File: src/rtl/clock_div_ctrl.sv
// clock_div_ctrl: programmable tick scheduler for the system clock divider.
// Produces a single-cycle `tick` enable every `period` cycles, with
// start/stop sequencing and valid/ready divisor updates applied only at a
// period boundary, so a running period is never truncated or stretched.
//
// Ports:
//   clock      system clock, rising edge
//   reset      asynchronous active-low reset
//   start      level-sampled, begins counting from STOPPED
//   stop       level-sampled, halts counting (wins over start, wrap, transfer)
//   cfg_valid  new divisor offered
//   cfg_div    offered divisor (values below 2 are clamped to 2)
//   cfg_ready  divisor can be accepted (low while a reload is pending)
//   tick       registered, one cycle high per period
//   running    high while counting
//   count      current count, 0..period-1
//   period     active divisor
//   div_clock  square wave of 2*period cycles, only with
//              CLOCK_DIV_CTRL_DIV_CLOCK_EN defined
//
// State    | meaning
// ---------+---------------------------------------------------
// STOPPED  | idle, transfers write period directly
// RUN      | counting, no divisor pending
// RUN_PEND | counting, new divisor held in pend until next wrap

module clock_div_ctrl #(
  parameter int WIDTH       = 17,
  parameter int DEFAULT_DIV = 100000
) (
  input  logic             clock,
  input  logic             reset,
  input  logic             start,
  input  logic             stop,
  input  logic             cfg_valid,
  input  logic [WIDTH-1:0] cfg_div,
  output logic             cfg_ready,
  output logic             tick,
  output logic             running,
  output logic [WIDTH-1:0] count,
  output logic [WIDTH-1:0] period
`ifdef CLOCK_DIV_CTRL_DIV_CLOCK_EN
  ,
  output logic             div_clock
`endif
);

  typedef enum logic [1:0] {
    ST_STOPPED  = 2'd0,
    ST_RUN      = 2'd1,
    ST_RUN_PEND = 2'd2
  } state_t;

  state_t           state;
  logic [WIDTH-1:0] pend;
  logic             wrap;
  logic             xfer;
  logic [WIDTH-1:0] cfg_clamped;

  assign wrap        = (count == period - 1'b1);
  assign xfer        = cfg_valid && cfg_ready;
  assign cfg_clamped = (cfg_div < WIDTH'(2)) ? WIDTH'(2) : cfg_div;

  always_ff @(posedge clock or negedge reset) begin
    if (!reset) begin
      state     <= ST_STOPPED;
      count     <= '0;
      tick      <= 1'b0;
      running   <= 1'b0;
      cfg_ready <= 1'b1;
      period    <= WIDTH'(DEFAULT_DIV);
      pend      <= '0;
`ifdef CLOCK_DIV_CTRL_DIV_CLOCK_EN
      div_clock <= 1'b0;
`endif
    end else begin
      case (state)
        ST_STOPPED: begin
          tick <= 1'b0;
          if (xfer) period <= cfg_clamped;
          if (start && !stop) begin
            state   <= ST_RUN;
            count   <= '0;
            running <= 1'b1;
          end
        end

        ST_RUN, ST_RUN_PEND: begin
          if (stop) begin
            // Stop beats a same-edge wrap and transfer; a pending divisor
            // is not lost, it becomes the stopped period.
            state     <= ST_STOPPED;
            count     <= '0;
            tick      <= 1'b0;
            running   <= 1'b0;
            cfg_ready <= 1'b1;
            if (state == ST_RUN_PEND) period <= pend;
`ifdef CLOCK_DIV_CTRL_DIV_CLOCK_EN
            div_clock <= 1'b0;
`endif
          end else begin
            if (wrap) begin
              count <= '0;
              tick  <= 1'b1;
`ifdef CLOCK_DIV_CTRL_DIV_CLOCK_EN
              div_clock <= ~div_clock;
`endif
            end else begin
              count <= count + 1'b1;
              tick  <= 1'b0;
            end

            if (state == ST_RUN) begin
              // A transfer on a wrap edge still waits for the next wrap.
              if (xfer) begin
                pend      <= cfg_clamped;
                state     <= ST_RUN_PEND;
                cfg_ready <= 1'b0;
              end
            end else if (wrap) begin
              period    <= pend;
              state     <= ST_RUN;
              cfg_ready <= 1'b1;
            end
          end
        end

        default: begin
          state     <= ST_STOPPED;
          count     <= '0;
          tick      <= 1'b0;
          running   <= 1'b0;
          cfg_ready <= 1'b1;
        end
      endcase
    end
  end

endmodule
File: config.mk
export PLATFORM = asap7
export DESIGN_NAME = clock_div_ctrl
export DESIGN_NICKNAME = d
export VERILOG_FILES = /design/src/rtl/clock_div_ctrl.sv
export SDC_FILE = /design/constraint.sdc
export NUM_CORES = 1
export LEC_CHECK = 0
export BUFFER_PORTS_ARGS = -buffer_cell BUFx4_ASAP7_75t_R
export CAP_MARGIN = 20
export CORE_ASPECT_RATIO = 0.5
export CORE_MARGIN = 1
export CORE_UTILIZATION = 59
export CORNER = TC
export DETAILED_ROUTE_END_ITERATION = 8
export GPL_ROUTABILITY_DRIVEN = 0
export PLACE_DENSITY = 0.88
export SLEW_MARGIN = 20
export SYNTH_ARGS = -nofsm -noshare
export SYNTH_HDL_FRONTEND = slang
export SYNTH_SLANG_ARGS = --single-unit
File: constraint.sdc
# times in ps, capacitances in fF
create_clock -name clock -period 485 [get_ports clock]
set_clock_uncertainty 20 [all_clocks]
set_input_delay 48.5 -clock clock [delete_from_list [all_inputs] [get_ports clock]]
set_output_delay 48.5 -clock clock [all_outputs]
set_load 1 [all_outputs]
==> results of run 1 <==
## synthesized netlist by cell type
cell / count
AND3x1: 23
NAND3x1: 1
XNOR2x2: 23
NOR2x1: 49
TIEHIx1: 1
AO22x1: 6
INVx1: 59
OA21x2: 2
AOI211x1: 3
XNOR2x1: 1
BUFx3: 7
BUFx4f: 2
NOR2x2: 1
DFFASRHQNx1: 56
OR5x1: 19
AND5x2: 1
NAND2x1: 30
BUFx2: 17
AND3x2: 1
AND4x1: 15
AO21x1: 40
OR3x1: 19
AND5x1: 3
OR2x2: 6
XOR2x2: 12
OA22x2: 1
AND2x2: 5
AOI221x1: 1
OA211x2: 18
AO32x1: 3
OAI21x1: 7
OR4x1: 10
AOI21x1: 2
BUFx6f: 3
## kinds of logic (layout without fill, tap and decap cells)
family          after synthesis  after routing  synth area share
simple gates                183            183             0.297
buf+inv                      88            161            0.0874
compound gates               83             83             0.152
flops                        56             56             0.364
xor+xnor                     36             36            0.0991
other cells                   1             56          0.000749
## flip-flops by register name, indices dropped and copies added (netlist names)
| register | count |
|---|---|
| tick | 1 |
| cfg_ready | 1 |
| count | 17 |
| period | 17 |
| pend | 17 |
| state | 2 |
| running | 1 |
## cell type report
cell class / instances / area (µm²)
Clock buffer: 5 / 0.510
Clock inverter: 3 / 0.277
Sequential cell: 56 / 21.2
Inverter: 59 / 2.58
Multi-Input combinational cell: 302 / 32.0
Timing Repair Buffer: 94 / 8.82
Fill cell: 510 / 25.4
Tie cell: 56 / 2.45
Tap cell: 50 / 1.46
## critical path, stage by stage (launching register included)
cell	delay (ps)
DFFASRHQNx1	75
AND3x2	59
AND3x1	44
XNOR2x2	41
OR4x1	33
OR5x1	47
BUFx3	34
NOR2x2	39
OA211x2	38
## through the flow
step | worst slack (ps) | instances
2_1_floorplan | 59.1 | 502
3_3_place_gp | 48.5 | 600
3_5_place_dp | 40.2 | 600
4_1_cts | 35.5 | 624
5_1_grt | 20.9 | 625
6_report | 30.5 | 625
## worst paths after layout
kind / from / end / slack [ps]
max: period[2] / period[5] / 31
min: cfg_div[0] / pend[0] / 5
min in group asynchronous: reset / pend[1] / 9
max in group asynchronous: reset / period[5] / 346
min reg2reg: pend[1] / pend[1] / 38
max reg2reg: period[2] / period[5] / 31
## metal layers
layer | GRT usage | up-vias | part of all wire
M1 | - | 1730 | -
M2 | 0.235 | 2457 | 0.36
M3 | 0.196 | 321 | 0.48
M4 | 0.0250 | 42 | 0.12
M5 | 0.0265 | 0 | 0.034
M6 | 0 | 0 | 0
M7 | 0 | - | 0
## power breakdown
group | switching (mW) | internal, mW
Sequential | 0.0472 | 0.190
Combinational | 0.233 | 0.241
Clock | 0.0472 | 0.0223
==> impl_metrics.toml, run 1 <==
[global_routing]
grt_overflow = 0
grt_pass1_vias = 3999
grt_pass1_wl_um = 1850
grt_start_max_net_pins = 57
grtUsageTotal = 0.0990

[timing]
max_freq_mhz = 2200
period_needed_ps = 454
drv_slew = 0
whs_ps = 5.39
period_share = 0.937
grt_setup_unrepaired = "false"
worst_slew_pin_slew_ps = 175
hold_viol = 0
slew_headroom = 0.453
tns_ps = 0
setup_viol = 0

[yosys]
synthTopCellsByArea = "DFFASRHQNx1 (36%), NOR2x1 (7.3%), XNOR2x2 (6.3%), AO21x1 (6.0%), NAND2x1 (4.5%)"
ys_ff_latch = 56
syn_inst = 447
synth_top_area_share = 0.364
synth_cell_types = 34
synth_top_area_cell = "DFFASRHQNx1"
seq_area_frac_synth = 0.364
syn_area_um2 = 58.4
synth.avg_cell_area_um2 = 0.131
synth_warnings = 1

[layout]
syn2layout_area_growth_pct = 18.8
stdcell_area_um2 = 69.3
final_common_cell = "BUFx4"
drive_gt1_frac = 0.299
n_antenna_cell = 0
final_core_util = 0.732
layout_common_cells = "BUFx4 (63), INVx1 (59), DFFASRHQNx1 (56), TIEHIx1 (56), NOR2x1 (49)"
fin_nets = 596

[setup_path]
cp.required_ps = 509
path_class = "reg2reg"
cp-end-kind = "flop"
critPathLaunchType = "flop"
crit_fanout = 20
cp.arrival_ps = 479
r2r_cells = 8

[place]
hpwl_um = 884
port_buffers = 58
placed_cell_area_um2 = 67.3

[clock_network]
cts_resized = 0
clkTransAtPathRegs_ps = 32
cts_htree_levels = 2
clock-root-buffer = "BUFx4"
postCtsSetupRepairBufs = 0
cts_num_sinks = 56
cts_tree = "done"
cts_buffers = 5
cts_hold_repair.buffers = 16
ctsLongestPathBuffers = 2
clock_latency_ps = 62

[routing]
drt_iter0_drc = 120
routed_wirelength_um = 1160
m3_length_um = 555
wirelength_m2_um = 421
route.m4.wl_um = 143
drc = 0
num_vias = 4550
drtAntennaViolNets = 0
drt-pass1-iter-count = 4
vias_per_cell = 7.28
wl_per_cell_um = 1.85

[flow_run]
maxCapViolations = 0

[die]
fp.dieW_um = 16.1
die_area_um2 = 145
core_um2 = 94.8
rows = 25
initial_utilization = 0.616
die_h_um = 9.04
pin_count = 59

[hold_path]
hold_depth = 3
hp-class = "in2reg"

[power]
leakage_nw = 50.3
power_density_nw_per_um2 = 11300
power_mw = 0.781
ir_drop_mv = 2.84

[status]
run_status = "complete, no violations"
(Power assumes the default switching activity.)
==> run 2: changes to the inputs <==
--- a/config.mk
+++ b/config.mk
@@ -5,15 +5,15 @@
 export SDC_FILE = /design/constraint.sdc
 export NUM_CORES = 1
 export LEC_CHECK = 0
-export BUFFER_PORTS_ARGS = -buffer_cell BUFx4_ASAP7_75t_R
 export CAP_MARGIN = 20
 export CORE_ASPECT_RATIO = 0.5
 export CORE_MARGIN = 1
-export CORE_UTILIZATION = 59
+export CORE_UTILIZATION = 60
 export CORNER = TC
 export DETAILED_ROUTE_END_ITERATION = 8
+export DONT_BUFFER_PORTS = 1
 export GPL_ROUTABILITY_DRIVEN = 0
-export PLACE_DENSITY = 0.88
+export PLACE_DENSITY = 0.83
 export SLEW_MARGIN = 20
 export SYNTH_ARGS = -nofsm -noshare
 export SYNTH_HDL_FRONTEND = slang
==> impl_metrics.toml, run 2 (same netlist as run 1, synthesis figures left out) <==
[clock_network]
cts_buffers = 5
cts_resized = 0
cts_htree_levels = 2
clock_latency_ps = 62
clock-root-buffer = "BUFx4"
ctsLongestPathBuffers = 2
clkTransAtPathRegs_ps = 32
cts_tree = "done"
cts_num_sinks = 56
cts_hold_repair.buffers = 51
postCtsSetupRepairBufs = 0

[global_routing]
grt_start_max_net_pins = 57
grtUsageTotal = 0.103
grt_pass1_vias = 3986
grt_pass1_wl_um = 1870
grt_overflow = 0

[power]
pwr-share-seq = 0.328
clockPowerShare = 0.094
p_sw_frac = 0.430
p_int_mw = 0.425
comb_power_share = 0.578
ir_drop_mv = 3.26
leakage_nw = 43.8
power_density_nw_per_um2 = 11300
p_switching_mw = 0.321

[routing]
drt-pass1-iter-count = 3
vias_per_cell = 7.43
wl_per_cell_um = 1.94
num_vias = 4452
drt_iter0_drc = 103
drc = 0
drtAntennaViolNets = 0
routed_wirelength_um = 1160

[die]
die_area_um2 = 143
pin_count = 59
die_h_um = 8.98
fp.dieW_um = 16.0
initial_utilization = 0.623
core_um2 = 93.7
rows = 25

[status]
run_status = "complete, no violations"

[setup_path]
crit_fanout = 20
path_class = "reg2reg"
cp-end-kind = "flop"
cp.required_ps = 510
cp.arrival_ps = 492
critPathLaunchType = "flop"

[layout]
largest_registers = "count: 17 flops, pend: 17 flops, period: 17 flops"
final_common_cell = "INVx1"
syn2layout_area_growth_pct = 13.1
final_cells = 599
drive_gt1_frac = 0.266
fin_nets = 570
n_antenna_cell = 0
layout_common_cells = "INVx1 (59), DFFASRHQNx1 (56), TIEHIx1 (56)"

[timing]
slew_headroom = 0.453
hold_viol = 0
max_freq_mhz = 2140
tns_ps = 0
period_share = 0.962
setup_viol = 0
drv_slew = 0
period_needed_ps = 467
worst_slew_pin_slew_ps = 175
grt_setup_unrepaired = "false"

[flow_run]
maxCapViolations = 0

[hold_path]
hp-class = "in2async"

[place]
port_buffers = 0
hpwl_um = 820
dp_cells = 534
-- run 2: through the flow --
stage	cell area (µm²)	hold slack (ps)	util	setup slack (ps)	total power, mW
after floorplan	60.8	1.83	-	59.1	0.616
after global placement	60.7	8.85	0.648	31.9	0.640
after detailed placement	60.7	8.59	0.648	27.5	0.645
after CTS	65.2	3.29	0.696	23.1	0.742
after global routing	66.0	1.17	0.705	6.54	0.775
final	66.0	1.02	0.705	18.3	0.747
-- run 2: power groups by stage --
stage,clock (mW),sequential (mW),combinational [mW]
floorplan,0,0.239,0.376
global placement,0,0.247,0.393
detailed placement,0,0.248,0.398
CTS,0.0708,0.244,0.427
global route,0.0741,0.248,0.453
finish,0.0703,0.245,0.432
-- run 2: layer usage --
metal | global-route usage | part of all wire | up-vias | routed length [µm]
M1 | - | - | 1677 | -
M2 | 0.255 | 0.38 | 2367 | 439
M3 | 0.192 | 0.45 | 369 | 522
M4 | 0.0360 | 0.14 | 39 | 168
M5 | 0.0182 | 0.029 | 0 | 34
M6 | 0 | 0 | 0 | 0
M7 | 0 | 0 | - | 0
-- run 2: area by class of cell --
| type | instances | area, µm² |
|---|---|---|
| clock buffer | 5 | 0.510 |
| clock inverter | 3 | 0.277 |
| fill | 507 | 27.7 |
| inverter | 59 | 2.58 |
| multi-input combinational | 302 | 32.0 |
| sequential | 56 | 21.2 |
| tap | 50 | 1.46 |
| tie | 56 | 2.45 |
| timing repair buffer | 68 | 5.50 |
-- run 2: critical path: stages, from the launching register on --
cell,delay [ps]
DFFASRHQNx1,80
AND3x2,38
BUFx3,32
AND4x1,36
XOR2x2,28
AO21x1,21
OR5x1,94
NOR2x2,53
OA211x2,41
-- run 2: final timing paths --
path / from / endpoint / slack [ps] / depth (start not counted)
max in group asynchronous: reset / period[5] / 350 / 6
hold / removal: reset / cfg_ready / 1 / 4
setup / recovery: period[1] / period[8] / 18 / 8
setup reg to reg: period[1] / period[8] / 18 / 8
min in group clock: cfg_div[1] / pend[1] / 3 / 4
hold reg to reg: pend[1] / pend[1] / 35 / 1
==> run 3: changes to the inputs <==
--- a/config.mk
+++ b/config.mk
@@ -10,6 +10,7 @@
 export CORE_MARGIN = 1
 export CORE_UTILIZATION = 60
 export CORNER = TC
+export CTS_BUF_LIST = BUFx8_ASAP7_75t_R
 export DETAILED_ROUTE_END_ITERATION = 8
 export DONT_BUFFER_PORTS = 1
 export GPL_ROUTABILITY_DRIVEN = 0
==> impl_metrics.toml, run 3 (same netlist as run 1, synthesis figures left out) <==
[layout]
largest_registers = "count: 17 flops, pend: 17 flops, period: 17 flops"
n_antenna_cell = 0
final_cells = 579
layout_common_cells = "INVx1 (59), DFFASRHQNx1 (56), TIEHIx1 (56)"
final_common_cell = "INVx1"
final_core_util = 0.690
stdcell_area_um2 = 64.6
nFillCells = 526
fin_nets = 550
syn2layout_area_growth_pct = 10.7
drive_gt1_frac = 0.238

[setup_path]
cp.required_ps = 499
cp.arrival_ps = 478
cp-end-kind = "flop"
path_class = "reg2reg"
critPathLaunchType = "flop"
crit_fanout = 20

[timing]
period_needed_ps = 464
grt_setup_unrepaired = "false"
max_freq_mhz = 2160
slew_headroom = 0.450
tns_ps = 0
drv_slew = 0
whs_ps = 2.52
setup_ws_ps = 21.0
hold_viol = 0
worst_slew_pin_slew_ps = 176
period_share = 0.957
setup_viol = 0

[place]
dp_cells = 534
dp_slack_ps = 27.5
port_buffers = 0
hpwl_um = 820
placed_cell_area_um2 = 60.7

[power]
leakage_nw = 42.4
pwr-share-seq = 0.322
p_switching_mw = 0.322
power_mw = 0.761
ir_drop_mv = 3.29
clockPowerShare = 0.116
p_sw_frac = 0.422
p_int_mw = 0.440
comb_power_share = 0.562
power_density_nw_per_um2 = 11800

[flow_run]
maxCapViolations = 0

[die]
pin_count = 59
initial_utilization = 0.623
die_h_um = 8.98
rows = 25
die_area_um2 = 143
core_um2 = 93.7
fp.dieW_um = 16.0

[global_routing]
grtUsageTotal = 0.101
grt_pass1_vias = 3917
grt_pass1_wl_um = 1850
grt_overflow = 0
grt_start_max_net_pins = 49

[clock_network]
clock_latency_ps = 51
cts_htree_levels = 2
cts_num_sinks = 56
cts_tree = "done"
ctsLongestPathBuffers = 2
cts_buffers = 5
clkTransAtPathRegs_ps = 21
postCtsSetupRepairBufs = 0
clock-root-buffer = "BUFx8"

[routing]
drt_iter0_drc = 112
routed_wirelength_um = 1140
drt-pass1-iter-count = 4
num_vias = 4379
wl_per_cell_um = 1.96
drc = 0
drtAntennaViolNets = 0
vias_per_cell = 7.56

[hold_path]
hp-class = "in2reg"

[status]
run_status = "complete, no violations"
==> run 3: cell types whose count changed in the layout (fill, tap and decap cells not counted), sizes merged <==
cell | before | now
BUF | 73 | 53
==> run 3: per-layer routing <==
metal | global-route usage | routed length (µm) | share of wire | up-vias
M1 | - | - | - | 1637
M2 | 0.252 | 422 | 0.37 | 2358
M3 | 0.187 | 507 | 0.45 | 337
M4 | 0.0360 | 165 | 0.15 | 45
M5 | 0.0182 | 37 | 0.033 | 2
M6 | 0 | 1 | 0.00088 | 0
M7 | 0 | 0 | 0 | -
==> run 3: worst paths after layout <==
check	slack (ps)	from	end	depth (start not counted)
max in group asynchronous	369	reset	pend[2]	4
setup reg to reg	21	period[1]	period[7]	8
setup / recovery	21	period[1]	period[7]	8
min in group asynchronous	10	reset	state[1]	3
hold reg to reg	36	pend[1]	pend[1]	1
hold / removal	3	stop	running	2
==> run 3: repair_timing <==
action                     CTS  global route
hold buffers                37             0
hold endpoints to repair    74             0
setup endpoints to repair    0             0
==> run 3: power groups by stage <==
stage | Sequential, mW | Combinational (mW) | Clock [mW]
after floorplan | 0.239 | 0.376 | 0
after global placement | 0.247 | 0.393 | 0
after detailed placement | 0.248 | 0.398 | 0
after CTS | 0.245 | 0.425 | 0.0885
after global routing | 0.249 | 0.449 | 0.0920
final | 0.245 | 0.428 | 0.0880
==> run 3: critical path, cell delays in order (launching register included) <==
cell         delay [ps]
DFFASRHQNx1          77
AND3x2               38
BUFx3                32
AND4x1               36
XOR2x2               28
AO21x1               21
OR5x1                96
NOR2x2               53
OA211x2              40
==> run 3: layout make-up <==
cell class,count,area [µm²],area share
timing repair buffer,48,3.76,0.0582
tie,56,2.45,0.0379
clock buffer,5,0.875,0.0135
tap,50,1.46,0.0226
sequential,56,21.2,0.328
clock inverter,3,0.277,0.00429
inverter,59,2.58,0.0399
multi-input combinational,302,32.0,0.495
